File: src/rtl/w_clk_module_full_pkg.sv
// -----------------------------------------------------------------------------
// fifo_pkg
// Shared definitions for both halves of the asynchronous FIFO: the default
// address width, the derived pointer width and the Gray/binary conversions.
// The conversions operate on a 32-bit container. Callers zero-extend the
// pointer in and truncate the result back out, so one function serves any
// pointer width up to 32 bits.
// Optional feature macro used by the including blocks: W_ALMOST_FULL_EN.
// -----------------------------------------------------------------------------
package fifo_pkg;

  localparam int ADDRESS_SIZE_DEF = 4;
  localparam int PTR_W_DEF        = ADDRESS_SIZE_DEF + 1;

  function automatic logic [31:0] bin2gray(input logic [31:0] b);
    return b ^ (b >> 1);
  endfunction

  // Prefix XOR from the MSB down. Upper zero-extended bits leave the result
  // unchanged, which keeps this valid for narrower pointers.
  function automatic logic [31:0] gray2bin(input logic [31:0] g);
    logic [31:0] b;
    b[31] = g[31];
    for (int i = 30; i >= 0; i--) begin
      b[i] = b[i+1] ^ g[i];
    end
    return b;
  endfunction

endpackage

File: src/rtl/w_clk_module_full_if.sv
// -----------------------------------------------------------------------------
// w_clk_module_full_if
// Write-side bundle of the asynchronous FIFO.
//   w_en          write request from the producer
//   r_ptr         Gray read pointer arriving from the read domain
//   w_ptr         registered Gray write pointer sent to the read domain
//   w_addr        binary write address for the dual-port memory
//   w_full        registered full flag
//   w_overflow    one-cycle pulse for a write rejected while full
//   w_almost_full / w_count   exist only with W_ALMOST_FULL_EN
// Modports: master = producer/environment side, slave = write-pointer block.
// -----------------------------------------------------------------------------
interface w_clk_module_full_if #(
  parameter int ADDRESS_SIZE = fifo_pkg::ADDRESS_SIZE_DEF
);

  logic                    w_en;
  logic [ADDRESS_SIZE:0]   r_ptr;
  logic [ADDRESS_SIZE:0]   w_ptr;
  logic [ADDRESS_SIZE-1:0] w_addr;
  logic                    w_full;
  logic                    w_overflow;
`ifdef W_ALMOST_FULL_EN
  logic                    w_almost_full;
  logic [ADDRESS_SIZE:0]   w_count;

  modport master (
    output w_en, r_ptr,
    input  w_ptr, w_addr, w_full, w_overflow, w_almost_full, w_count
  );
  modport slave (
    input  w_en, r_ptr,
    output w_ptr, w_addr, w_full, w_overflow, w_almost_full, w_count
  );
`else
  modport master (
    output w_en, r_ptr,
    input  w_ptr, w_addr, w_full, w_overflow
  );
  modport slave (
    input  w_en, r_ptr,
    output w_ptr, w_addr, w_full, w_overflow
  );
`endif

endinterface

File: src/rtl/w_clk_module_full_sync.sv
// -----------------------------------------------------------------------------
// sync_2ff_w
// Two-flop synchronizer for a Gray-coded pointer crossing into clk. Only one
// bit of a Gray pointer changes per step, so the captured value is always
// either the old or the new pointer. The read side reuses this block.
//   clk    destination clock
//   rst_n  asynchronous active-low reset; both stages clear to 0
//   d      asynchronous input
//   q      synchronized output, second stage
// -----------------------------------------------------------------------------
module sync_2ff_w #(
  parameter int WIDTH = 5
) (
  input  logic             clk,
  input  logic             rst_n,
  input  logic [WIDTH-1:0] d,
  output logic [WIDTH-1:0] q
);

  logic [WIDTH-1:0] r_stage1;
  logic [WIDTH-1:0] r_stage2;

  // NOTE: non-blocking assignments make both stages sample their pre-edge
  // inputs; blocking ones would collapse the chain into a single flop.
  always_ff @(posedge clk or negedge rst_n) begin
    if (!rst_n) begin
      r_stage1 <= '0;
      r_stage2 <= '0;
    end else begin
      r_stage1 <= d;
      r_stage2 <= r_stage1;
    end
  end

  assign q = r_stage2;

endmodule

File: src/rtl/w_clk_module_full.sv
// -----------------------------------------------------------------------------
// w_clk_module_full
// Write-domain half of the asynchronous FIFO. This block owns the binary and
// Gray write pointers and drives the memory write address. It synchronizes the
// read pointer into w_clk and produces a registered, conservative full flag.
// A write rejected while full is reported as a one-cycle overflow pulse.
// Optional feature macro: W_ALMOST_FULL_EN, which adds w_count and
// w_almost_full.
//   w_clk   write clock
//   wrst_n  asynchronous active-low reset
//   bus     w_clk_module_full_if.slave (see the interface for signal list)
// Parameters: ADDRESS_SIZE (>= 2), MEMORY_DEPTH (== 2**ADDRESS_SIZE),
//             AF_THRESHOLD (free slots at/below which almost-full asserts).
// -----------------------------------------------------------------------------
module w_clk_module_full
  import fifo_pkg::*;
#(
  parameter int ADDRESS_SIZE = ADDRESS_SIZE_DEF,
  parameter int MEMORY_DEPTH = 16,
  parameter int AF_THRESHOLD = 2
) (
  input  logic                  w_clk,
  input  logic                  wrst_n,
  w_clk_module_full_if.slave    bus
);

  localparam int A  = ADDRESS_SIZE;
  localparam int PW = ADDRESS_SIZE + 1;

  // Elaboration-time guards on the configuration.
  if (ADDRESS_SIZE < 2) begin : g_bad_asize
    $error("ADDRESS_SIZE must be >= 2");
  end
  if (MEMORY_DEPTH != (1 << ADDRESS_SIZE)) begin : g_bad_depth
    $error("MEMORY_DEPTH must equal 2**ADDRESS_SIZE");
  end
  if (AF_THRESHOLD > MEMORY_DEPTH) begin : g_bad_af
    $error("AF_THRESHOLD must not exceed MEMORY_DEPTH");
  end

  logic [PW-1:0] r_wbin;
  logic [PW-1:0] r_wptr;
  logic          r_full;
  logic          r_overflow;

  logic [PW-1:0] w_wq2_rptr;
  logic [PW-1:0] w_bnext;
  logic [PW-1:0] w_gnext;
  logic          w_write;
  logic          w_full_next;

  sync_2ff_w #(.WIDTH(PW)) u_sync_rptr (
    .clk   (w_clk),
    .rst_n (wrst_n),
    .d     (bus.r_ptr),
    .q     (w_wq2_rptr)
  );

  assign w_write = bus.w_en & ~r_full;
  assign w_bnext = r_wbin + PW'(w_write);
  assign w_gnext = PW'(bin2gray(32'(w_bnext)));

  // The FIFO is full when the write pointer has lapped the read pointer once.
  // In Gray code that means the top two bits differ and the rest match.
  // Comparing against the synchronized, possibly stale read pointer can only
  // keep the flag high too long, never drop it early.
  assign w_full_next = (w_gnext == {~w_wq2_rptr[A:A-1], w_wq2_rptr[A-2:0]});

  always_ff @(posedge w_clk or negedge wrst_n) begin
    if (!wrst_n) begin
      r_wbin     <= '0;
      r_wptr     <= '0;
      r_full     <= 1'b0;
      r_overflow <= 1'b0;
    end else begin
      r_wbin     <= w_bnext;
      r_wptr     <= w_gnext;
      r_full     <= w_full_next;
      r_overflow <= bus.w_en & r_full;
    end
  end

  assign bus.w_ptr      = r_wptr;
  assign bus.w_addr     = r_wbin[A-1:0];
  assign bus.w_full     = r_full;
  assign bus.w_overflow = r_overflow;

`ifdef W_ALMOST_FULL_EN
  logic [PW-1:0] w_rbin_s;
  logic [PW-1:0] w_count_next;
  logic          w_af_next;
  logic [PW-1:0] r_count;
  logic          r_almost_full;

  // Decoding happens only after the second synchronizer stage.
  assign w_rbin_s     = PW'(gray2bin(32'(w_wq2_rptr)));
  assign w_count_next = w_bnext - w_rbin_s;
  assign w_af_next    = (MEMORY_DEPTH - int'(w_count_next)) <= AF_THRESHOLD;

  always_ff @(posedge w_clk or negedge wrst_n) begin
    if (!wrst_n) begin
      r_count       <= '0;
      r_almost_full <= 1'b0;
    end else begin
      r_count       <= w_count_next;
      r_almost_full <= w_af_next;
    end
  end

  assign bus.w_count       = r_count;
  assign bus.w_almost_full = r_almost_full;
`endif

endmodule

File: src/flat_wrapper.sv
// flat-port wrapper written by rule: the top's interface ports become plain ports
module w_clk_module_full_flat import fifo_pkg::*;
#(
  parameter int ADDRESS_SIZE = ADDRESS_SIZE_DEF,
  parameter int MEMORY_DEPTH = 16,
  parameter int AF_THRESHOLD = 2
)
  (w_clk, wrst_n, bus_w_en, bus_r_ptr, bus_w_ptr, bus_w_addr, bus_w_full, bus_w_overflow);
  w_clk_module_full_if #(.ADDRESS_SIZE(ADDRESS_SIZE)) bus_i ();
  input  logic w_clk;
  input  logic wrst_n;
  input wire logic [$bits(bus_i.w_en)-1:0] bus_w_en;
  input wire logic [$bits(bus_i.r_ptr)-1:0] bus_r_ptr;
  output wire logic [$bits(bus_i.w_ptr)-1:0] bus_w_ptr;
  output wire logic [$bits(bus_i.w_addr)-1:0] bus_w_addr;
  output wire logic [$bits(bus_i.w_full)-1:0] bus_w_full;
  output wire logic [$bits(bus_i.w_overflow)-1:0] bus_w_overflow;
  assign bus_i.w_en = bus_w_en;
  assign bus_i.r_ptr = bus_r_ptr;
  assign bus_w_ptr = bus_i.w_ptr;
  assign bus_w_addr = bus_i.w_addr;
  assign bus_w_full = bus_i.w_full;
  assign bus_w_overflow = bus_i.w_overflow;
  w_clk_module_full #(.ADDRESS_SIZE(ADDRESS_SIZE), .MEMORY_DEPTH(MEMORY_DEPTH), .AF_THRESHOLD(AF_THRESHOLD)) u_core (.w_clk(w_clk), .wrst_n(wrst_n), .bus(bus_i));
endmodule
File: config.mk
export PLATFORM = ihp-sg13g2
export DESIGN_NAME = w_clk_module_full_flat
export DESIGN_NICKNAME = d
export VERILOG_FILES = /design/src/rtl/w_clk_module_full_pkg.sv /design/src/rtl/w_clk_module_full_if.sv /design/src/rtl/w_clk_module_full_sync.sv /design/src/rtl/w_clk_module_full.sv /design/src/flat_wrapper.sv
export SDC_FILE = /design/constraint.sdc
export NUM_CORES = 1
export LEC_CHECK = 0
export ABC_AREA = 1
export BUFFER_PORTS_ARGS = -buffer_cell sg13g2_buf_2
export CAP_MARGIN = 0
export CORE_AREA = 24 24 105 108
export CTS_CLUSTER_SIZE = 5
export DETAILED_ROUTE_END_ITERATION = 6
export DIE_AREA = 0 0 129 132
export SYNTH_ARGS = -nofsm -noshare
export SYNTH_HDL_FRONTEND = slang
export SYNTH_HIERARCHICAL = 1
export SYNTH_SLANG_ARGS = --single-unit
File: constraint.sdc
create_clock -name w_clk -period 1.6 [get_ports w_clk]
set_input_delay 0.24 -clock w_clk [delete_from_list [all_inputs] [get_ports w_clk]]
set_output_delay 0.24 -clock w_clk [all_outputs]
set_load 0.03 [all_outputs]
After elaboration in Yosys (flattened, before gate mapping)
Cells that the tools add are included.
- bits in registers: 22
- latch bits: 0
- RAM bits: 0
- ROM bits: 0
- input port bits: 8
- output and inout bits: 11
- logic and storage cells: 13
- memories: 0
- add/subtract/negate cells: 1
- multipliers: 0
- divide/modulo/power cells: 0
- $lt $le $gt $ge: 0
- equal/unequal tests: 1
- shift-type cells: 0
- mux-type cells: 0
- bitwise operators: 5
- reduce and logical (&&, ||, !) cells: 0
- operators with widths (cell ; number):
    $add 5x1->5 ; 1
    $eq 5x5->1 ; 1
    $xor 5x4->5 ; 1
    $and 1x1->1 ; 2
    $not 2->2 ; 1
    $not 1->1 ; 1

Logic depth before layout (Yosys ltp)
Gate-level depths: netlist of run 1.
- word-level depth: 5
- gate-level depth with buffers: 11
- gate-level depth less buffers: 11

Cells and area by module
The synthesis of run 1 kept the hierarchy.
- by module, submodules not included (module ; times used ; cells an instance ; area each (µm²) ; sequential area each (µm²)):
    w_clk_module_full ; 1 ; 80 ; 1099.5 ; 538.9
    sync_2ff_w ; 1 ; 10 ; 489.9 ; 489.9

Least setup slack after synthesis of run 1
Ideal clock, no wire load.
- path kind: register -> register
- start point: reg u_core.r_wbin[0]
- end point: reg u_core.r_full (netlist: u_core/bus.w_full)
- library setup time: 0.118 ns
- data arrival time: 0.927 ns
- required time: 1.482 ns
- slack: 0.555 ns
- stages on the path, launching flop included: 9
- path buffers: 0
- clock period less this slack: 1.045 ns
- cell sequence: dfrbpq_1 > nand3_1 > nor3_2 > nand3_1 > nand2_1 > nand2_1 > nand2_1 > nand2_1 > nor2_2
- word-level cells in the longest chain between the ends: 3
- ends and longest elaborated chain (item ; RTL line ; text):
    from (decl) ; w_clk_module_full.sv:41 ; logic [PW-1:0] r_wbin;
    from (signal assigned) ; w_clk_module_full.sv:76 ; r_wbin <= w_bnext;
    $add 5x1->5 ; w_clk_module_full.sv:60 ; assign w_bnext = r_wbin + PW'(w_write);
    net u_core.w_bnext[4] ; w_clk_module_full.sv:47 ; logic [PW-1:0] w_bnext;
    $xor 5x4->5 ; w_clk_module_full_pkg.sv:16 ; return b ^ (b >> 1);
    $eq 5x5->1 ; w_clk_module_full.sv:67 ; assign w_full_next = (w_gnext == {~w_wq2_rptr[A:A-1], w_wq2_rptr[A-2:0]});
    net u_core.w_full_next ; w_clk_module_full.sv:50 ; logic w_full_next;
    to (signal assigned) ; w_clk_module_full.sv:78 ; r_full <= w_full_next;
    to (decl) ; w_clk_module_full.sv:43 ; logic r_full;
The timed path passes the listed nets, and every way through them passes these cells.

Worst setup path after layout of run 1
- start point: reg u_core.r_full (netlist: u_core/bus.w_full)
- end point: reg u_core.r_full (netlist: u_core/bus.w_full)
- word-level cells in the longest chain between the ends: 5
- ends and longest elaborated chain (item ; RTL line ; text):
    $not 1->1 ; w_clk_module_full.sv:59 ; assign w_write = bus.w_en & ~r_full;
    $and 1x1->1 ; w_clk_module_full.sv:59 ;
    $add 5x1->5 ; w_clk_module_full.sv:60 ;
    net u_core.w_bnext[4] ; w_clk_module_full.sv:47 ;
    $xor 5x4->5 ; w_clk_module_full_pkg.sv:16 ;
    $eq 5x5->1 ; w_clk_module_full.sv:67 ;
    net u_core.w_full_next ; w_clk_module_full.sv:50 ;
The timed path passes the listed nets, and every way through them passes these cells.

==> flow_summary_export.csv, run 1 <==
group,metric,value,unit
pwr,clock_power_share,0.142,
sta,fmax,899,MHz
drt,viasPerCell,5.34,
placement,placed_cell_area,0.00177,mm2
sta,fin_crit_sh,0.695,
sta,rsz0062_at_grt,"no",
floorplanning,core,0.00640,mm2
pwr,switching_power,0.000505,W
floorplanning,nWellTaps,0,
floorplanning,dieWidth,129,um
sta,setup-tns-final,0,ns
drt,dr.first_iter.drc_count,13,
floorplanning,die_y,132,um
cts,numCtsBuffers,5,
cts,cts_buffer_depth,2,
pwr,peakVddDrop,4.59,mV
sta,setup_viol,0,
grt,grt_max_degree,9,
sta,maxSlewViolCount,0,
cts,cts_hold_buf,0,
cts,cts_setup_buffers,0,
logic_synthesis,synth_top_area_frac,0.647,
logic_synthesis,syn_nets,98,
logic_synthesis,synth_cell_types,12,
cts,clk_pin_slew_worst_paths,0.04,ns
run_status,status,"complete, no violations",
logic_synthesis,ys_seq_elements,21,
pwr,comb_power_share,0.305,
drt,drcViolationCount,0,
setup_path,critPathKind,"flip-flop to flip-flop",
cts,cts_root_buf,"buf_4",
grt,track_usage,0.0216,
sta,drv_fanout,0,
grt,antenna_found_initial,0,
logic_synthesis,synth_area,0.00159,mm2
logic_synthesis,ys_seq_area_frac,0.647,
sta,finalClockSkew,0.00422,ns
grt,overflow,0,
setup_path,cp.required,1.68,ns
logic_synthesis,ys_warn_count,5,
pwr,switching_share,0.302,
placement,port_buffers,18,
floorplanning,start_util,0.248,
drt,ant_nets,0,
drt,wl_per_cell,20.4,um
logic_synthesis,synth_top_cell_by_area,"dfrbpq_1",
floorplanning,ios,19,
grt,grt_pass1_wl,3.80,mm
sta,period_minus_slack,1.11,ns
cts,clock_latency,0.19,ns
final_layout,fin_nets,126,
final_layout,final_cell_area,0.00186,mm2
sta,worstMarginPinSlew,0.236,ns
pwr,p_leak,291,nW
setup_path,start_kind,"flip-flop",
floorplanning,dieArea,0.0170,mm2
pwr,power.internal,0.00117,W
drt,dr.pass1.iters,4,
cts,postCtsResizedCells,0,
final_layout,n_antenna_cell,0,
pwr,p_per_area,897,mW/mm2
logic_synthesis,syn_avg_cell_area,17.7,um2
drt,vias,636,
floorplanning,num_rows,21,
cts,htreeDepth,2,
final_layout,drive_gt1_frac,0.294,
sta,hold_viol,0,
cts,cts_tree,"built",
final_layout,area_growth,17.2,%
placement,gp_congestion,0.470,
setup_path,worstPathArrival,1.19,ns
sta,timing.slew.headroom,0.906,
setup_path,crit_path_end_kind,"flip-flop",
drt,wl,2.43,mm
logic_synthesis,yosys-top-cells-area,"dfrbpq_1, nand2_1, nand3_1",
min_path,hold_path.class,"input port to flip-flop",
pwr,seqPwrFrac,0.552,
setup_path,worst-path-max-fanout,4,
grt,grt_pass1_vias,631,
placement,dpl.hpwl,1.94,mm
flow_run,cap_violations,0,
cts,cts.sinks,21,
logic_synthesis,synth_cells,90,
cells in the mapped netlist:
| cell type | instances |
|---|---|
| nand2_1 | 23 |
| and2_1 | 1 |
| nor2_1 | 1 |
| nand3_1 | 17 |
| inv_1 | 12 |
| nor2_2 | 3 |
| nand2b_1 | 2 |
| inv_2 | 2 |
| nand4_1 | 1 |
| nor3_2 | 1 |
| dfrbpq_1 | 21 |
| nand2_2 | 6 |
path summary, 6_finish.rpt:
| kind | start | endpoint | slack [ns] | cells past startpoint |
|---|---|---|---|---|
| max | u_core/bus.w_full | u_core/bus.w_full | 0.49 | 9 |
| min | bus_r_ptr[3] | u_core/u_sync_rptr/r_stage1[3] | 0.13 | 1 |
| min in group asynchronous | wrst_n | u_core/u_sync_rptr/r_stage1[3] | 0.26 | 1 |
| min reg2reg | u_core/u_sync_rptr/r_stage1[2] | u_core/u_sync_rptr/q[2] | 0.19 | 0 |
| max reg2reg | u_core/bus.w_full | u_core/bus.w_full | 0.49 | 9 |
| max in group asynchronous | wrst_n | u_core/r_wbin[2] | 1.05 | 2 |
power by group through the flow:
stage | sequential, W | combinational, W | clock [W]
detailed placement | 0.000933 | 0.000520 | 0
global placement | 0.000929 | 0.000514 | 0
floorplan | 0.00103 | 0.000258 | 0
global route | 0.000934 | 0.000570 | 0.000268
finish | 0.000923 | 0.000510 | 0.000238
CTS | 0.000925 | 0.000521 | 0.000248
layout by cell type, fill, tap and decap left out, types with 2 or more instances in the layout:
cell type  count
nand2b_1       2
inv_2          2
inv_1         15
dfrbpq_1      21
nand2_2        6
buf_1          3
nand2_1       23
nor2_2         3
buf_4          5
buf_2         18
nand3_1       17
final cells by class:
type	instances	area [um2]
clock buffer	5	72.6
sequential	21	1030
multi-input combinational	55	481
fill	439	4540
timing repair buffer	21	185
clock inverter	3	16.3
inverter	14	79.8
through the flow:
step	total power [W]	std cells	setup WS (ns)	util	hold slack (ns)
6_report	0.00167	119	0.487	0.291	0.135
2_1_floorplan	0.00129	90	0.555	-	0.184
3_5_place_dp	0.00145	111	0.398	0.277	0.184
4_1_cts	0.00169	119	0.478	0.291	0.127
5_1_grt	0.00177	119	0.360	0.291	0.118
3_3_place_gp	0.00144	111	0.426	0.277	0.184
kinds of logic after synthesis:
logic type	after synthesis	share of synthesized area
AND/OR/NAND/NOR	55	0.303
flip-flops	21	0.647
buffers and inverters	14	0.0502
per-layer routing:
metal | vias up | share of wire | track usage | wire length (um)
Metal4 | 0 | 0.013 | 0 | 32
Metal3 | 10 | 0.49 | 0.0403 | 1190
Metal5 | - | 0 | 0 | 0
Metal1 | 354 | - | - | -
Metal2 | 272 | 0.50 | 0.0463 | 1210
critical path: stages (launching register included):
cell and delay, ns:
dfrbpq_1 0.22, inv_2 0.04, nand3_1 0.15, nor3_2 0.15, nand3_1 0.14, nand2_1 0.08, nand2_1 0.05, nand2_1 0.04
nand2_1 0.07, nor2_2 0.06
registers in the layout, indices dropped and copies added (netlist names):
signal,flops
u_core/r_wbin,5
u_core/u_sync_rptr/r_stage1,5
u_core/bus.w_overflow,1
u_core/bus.w_ptr,4
u_core/bus.w_full,1
u_core/u_sync_rptr/q,5
Power figures use the tool's default switching activity.
==> run 2: changes to the inputs <==
--- a/config.mk
+++ b/config.mk
@@ -5,13 +5,13 @@
 export SDC_FILE = /design/constraint.sdc
 export NUM_CORES = 1
 export LEC_CHECK = 0
-export ABC_AREA = 1
+export ABC_AREA = 0
 export BUFFER_PORTS_ARGS = -buffer_cell sg13g2_buf_2
 export CAP_MARGIN = 0
-export CORE_AREA = 24 24 105 108
+export CORE_AREA = 24 24 104 107
 export CTS_CLUSTER_SIZE = 5
 export DETAILED_ROUTE_END_ITERATION = 6
-export DIE_AREA = 0 0 129 132
+export DIE_AREA = 0 0 128 131
 export SYNTH_ARGS = -nofsm -noshare
 export SYNTH_HDL_FRONTEND = slang
 export SYNTH_HIERARCHICAL = 1
==> constraint.sdc (replaced) <==
create_clock -name w_clk -period 1 [get_ports w_clk]
set_input_delay 0.15 -clock w_clk [delete_from_list [all_inputs] [get_ports w_clk]]
set_output_delay 0.15 -clock w_clk [all_outputs]
set_load 0.03 [all_outputs]
==> run 2 against run 1 <==
Compared with the run above:
- the flow now finishes with violations (setup timing)
- fmax up 6.2%
- die area shrank 1.5%
- sequential share of layout area rose by 0.54 points
- highest routed layer unchanged
==> flow_summary_export.csv, run 2 <==
group,metric,value,unit
placement,placed_cell_area,0.00176,mm2
setup_path,slowest_stage,"dfrbpq_2",
sta,hold_viol,0,
min_path,min_from,"bus_r_ptr[1]",
floorplanning,die_y,131,um
drt,dr.pass1.iters,4,
final_layout,final_cell_mix,"buf_2, dfrbpq_1, buf_1",
sta,worstMarginPinSlew,0.185,ns
setup_path,reg2reg_depth,6,
setup_path,critPathKind,"flip-flop to flip-flop",
cts,cts_buffer_depth,2,
setup_path,reg2reg_slack,-0.05,ns
logic_synthesis,yosys.cell_count.top_type,"dfrbpq_1",
final_layout,layout_commonest_cell,"buf_2",
cts,cts_hold_buf,0,
placement,port_buffers,18,
flow_run,cap_violations,0,
pwr,p_leak,286,nW
logic_synthesis,synth_area,0.00154,mm2
sta,fmax,954,MHz
drt,viasPerCell,5.58,
logic_synthesis,synth_top_cell_by_area,"dfrbpq_1",
final_layout,final_cell_area,0.00186,mm2
floorplanning,core,0.00633,mm2
drt,drcViolationCount,0,
cts,cts_root_buf,"buf_4",
final_layout,fin_nets,106,
floorplanning,dieArea,0.0168,mm2
grt,track_usage,0.0226,
floorplanning,num_rows,21,
placement,dpl.hpwl,1.91,mm
grt,grt_max_degree,9,
setup_path,cp_top_family,"simple AND/OR/NAND/NOR gates",
logic_synthesis,yosys-top-cells-area,"dfrbpq_1, xor2_1, xnor2_1",
logic_synthesis,synth_top_area_frac,0.669,
grt,antenna_found_initial,0,
drt,dr.first_iter.drc_count,8,
grt,grt_pass1_vias,605,
cts,clk_pin_slew_worst_paths,0.04,ns
cts,cts.sinks,21,
run_status,violations,"setup timing",
sta,finalClockSkew,0.00356,ns
sta,drv_fanout,0,
pwr,peakVddDrop,6.78,mV
sta,setup_ws,-0.0482,ns
setup_path,cp.required,1.05,ns
cts,cts_tree,"built",
floorplanning,start_util,0.243,
sta,setup_viol,1,
sta,maxSlewViolCount,0,
final_layout,n_antenna_cell,0,
logic_synthesis,synthTopCellsByCount,"dfrbpq_1, xor2_1, xnor2_1",
setup_path,slowest_delay,0.19,ns
sta,rsz0062_at_grt,"yes",
logic_synthesis,ys_warn_count,5,
min_path,hold_depth,1,
sta,fin_crit_sh,1.05,
floorplanning,nWellTaps,0,
min_path,hold_path.class,"input port to flip-flop",
logic_synthesis,synth_cells,63,
logic_synthesis,syn_avg_cell_area,24.4,um2
setup_path,worstPathArrival,1.09,ns
logic_synthesis,syn_nets,71,
sta,period_minus_slack,1.05,ns
run_status,status,"complete, but fails checks",
pwr,total_power,0.00280,W
final_layout,area_growth,21.0,%
setup_path,critical_path_buf_inv_count,0,
drt,ant_nets,0,
pwr,p_per_area,1500,mW/mm2
drt,wl_per_cell,25.1,um
setup_path,path_cells,"nor2b_2, and4_2, xor2_1, mux2_1, nand2b_1, a221oi_1",
grt,overflow,0,
floorplanning,dieWidth,128,um
sta,timing.slew.headroom,0.926,
setup_path,r2r_start,"u_core/bus.w_full",
placement,gp_congestion,0.452,
drt,vias,552,
setup_path,start_kind,"flip-flop",
logic_synthesis,ys.flop_type,"dfrbpq_1",
logic_synthesis,ys_seq_area_frac,0.669,
final_layout,area.sequential,0.00104,mm2
cts,htreeDepth,2,
setup_path,crit_path_end_kind,"flip-flop",
setup_path,worstReg2RegEnd,"u_core/bus.w_full",
drt,wl,2.49,mm
floorplanning,ios,19,
final_layout,multi_input_area,483,um2
final_layout,fillers,427,
setup_path,worst-path-max-fanout,3,
grt,grt_pass1_wl,3.94,mm
cts,clock_latency,0.19,ns
cts,numCtsBuffers,5,
min_path,hold_path_end,"u_core/u_sync_rptr/r_stage1[1]",
final_layout,drive_gt1_frac,0.313,
logic_synthesis,ys_seq_elements,21,
logic_synthesis,synth_cell_types,20,
## run 2: per-layer routing
layer	part of all wire	track usage	vias up	routed length, um
Metal3	0.46	0.0410	12	1150
Metal5	0	0	-	0
Metal2	0.52	0.0489	242	1280
Metal1	-	-	298	-
Metal4	0.022	0.00108	0	54
## run 2: how the worst max path moves through the flow
stage	slack (ns)	end	startpoint	cells past startpoint
4_1_cts	-0.04	u_core/bus.w_full	u_core/bus.w_full	6
3_5_place_dp	-0.11	u_core/bus.w_full	bus_w_en	7
6_report	-0.05	u_core/bus.w_full	u_core/bus.w_full	6
5_1_grt	-0.14	u_core/bus.w_full	u_core/bus.w_full	6
3_3_place_gp	-0.07	u_core/bus.w_full	bus_w_en	7
2_1_floorplan	-0.07	u_core/bus.w_full	u_core/bus.w_full	7
## run 2: cell families (layout without fill, tap and decap cells)
group	after synthesis	in the layout	share of synthesized area
buffers and inverters	2	38	0.0189
DFF	21	21	0.669
AOI/OAI and AO/OA	4	4	0.0295
and+or+nand+nor	19	19	0.120
muxes	1	1	0.0118
xor gates and xnor gates	16	16	0.151
## run 2: per-stage QoR
step	hold slack [ns]	setup slack (ns)	cells	TNS [ns]	utilization
final	0.0471	-0.0482	99	-0.0482	0.294
after global routing	0.0245	-0.140	99	-0.140	0.294
after CTS	0.0373	-0.0405	99	-0.0405	0.294
after detailed placement	0.184	-0.108	90	-0.108	0.279
after global placement	0.185	-0.0676	90	-0.0676	0.279
after floorplan	0.182	-0.0734	63	-0.0734	-
## run 2: layout make-up
| class | count | area share |
|---|---|---|
| clock buffer | 5 | 0.0390 |
| clock inverter | 3 | 0.00877 |
| multi-input combinational | 40 | 0.259 |
| sequential | 21 | 0.558 |
| timing repair buffer | 30 | 0.135 |
## run 2: where the power goes
part	total [W]	internal [W]	switching (W)
logic	0.000892	0.000397	0.000495
registers	0.00153	0.00145	0.0000862
clock network	0.000378	0.000193	0.000184
## run 2: timing repair
item,CTS,global route
endpoints found under the setup margin,1,1
pin swaps,0,0
hold endpoints to repair,0,0
setup buffers,1,0
resized for setup,0,1
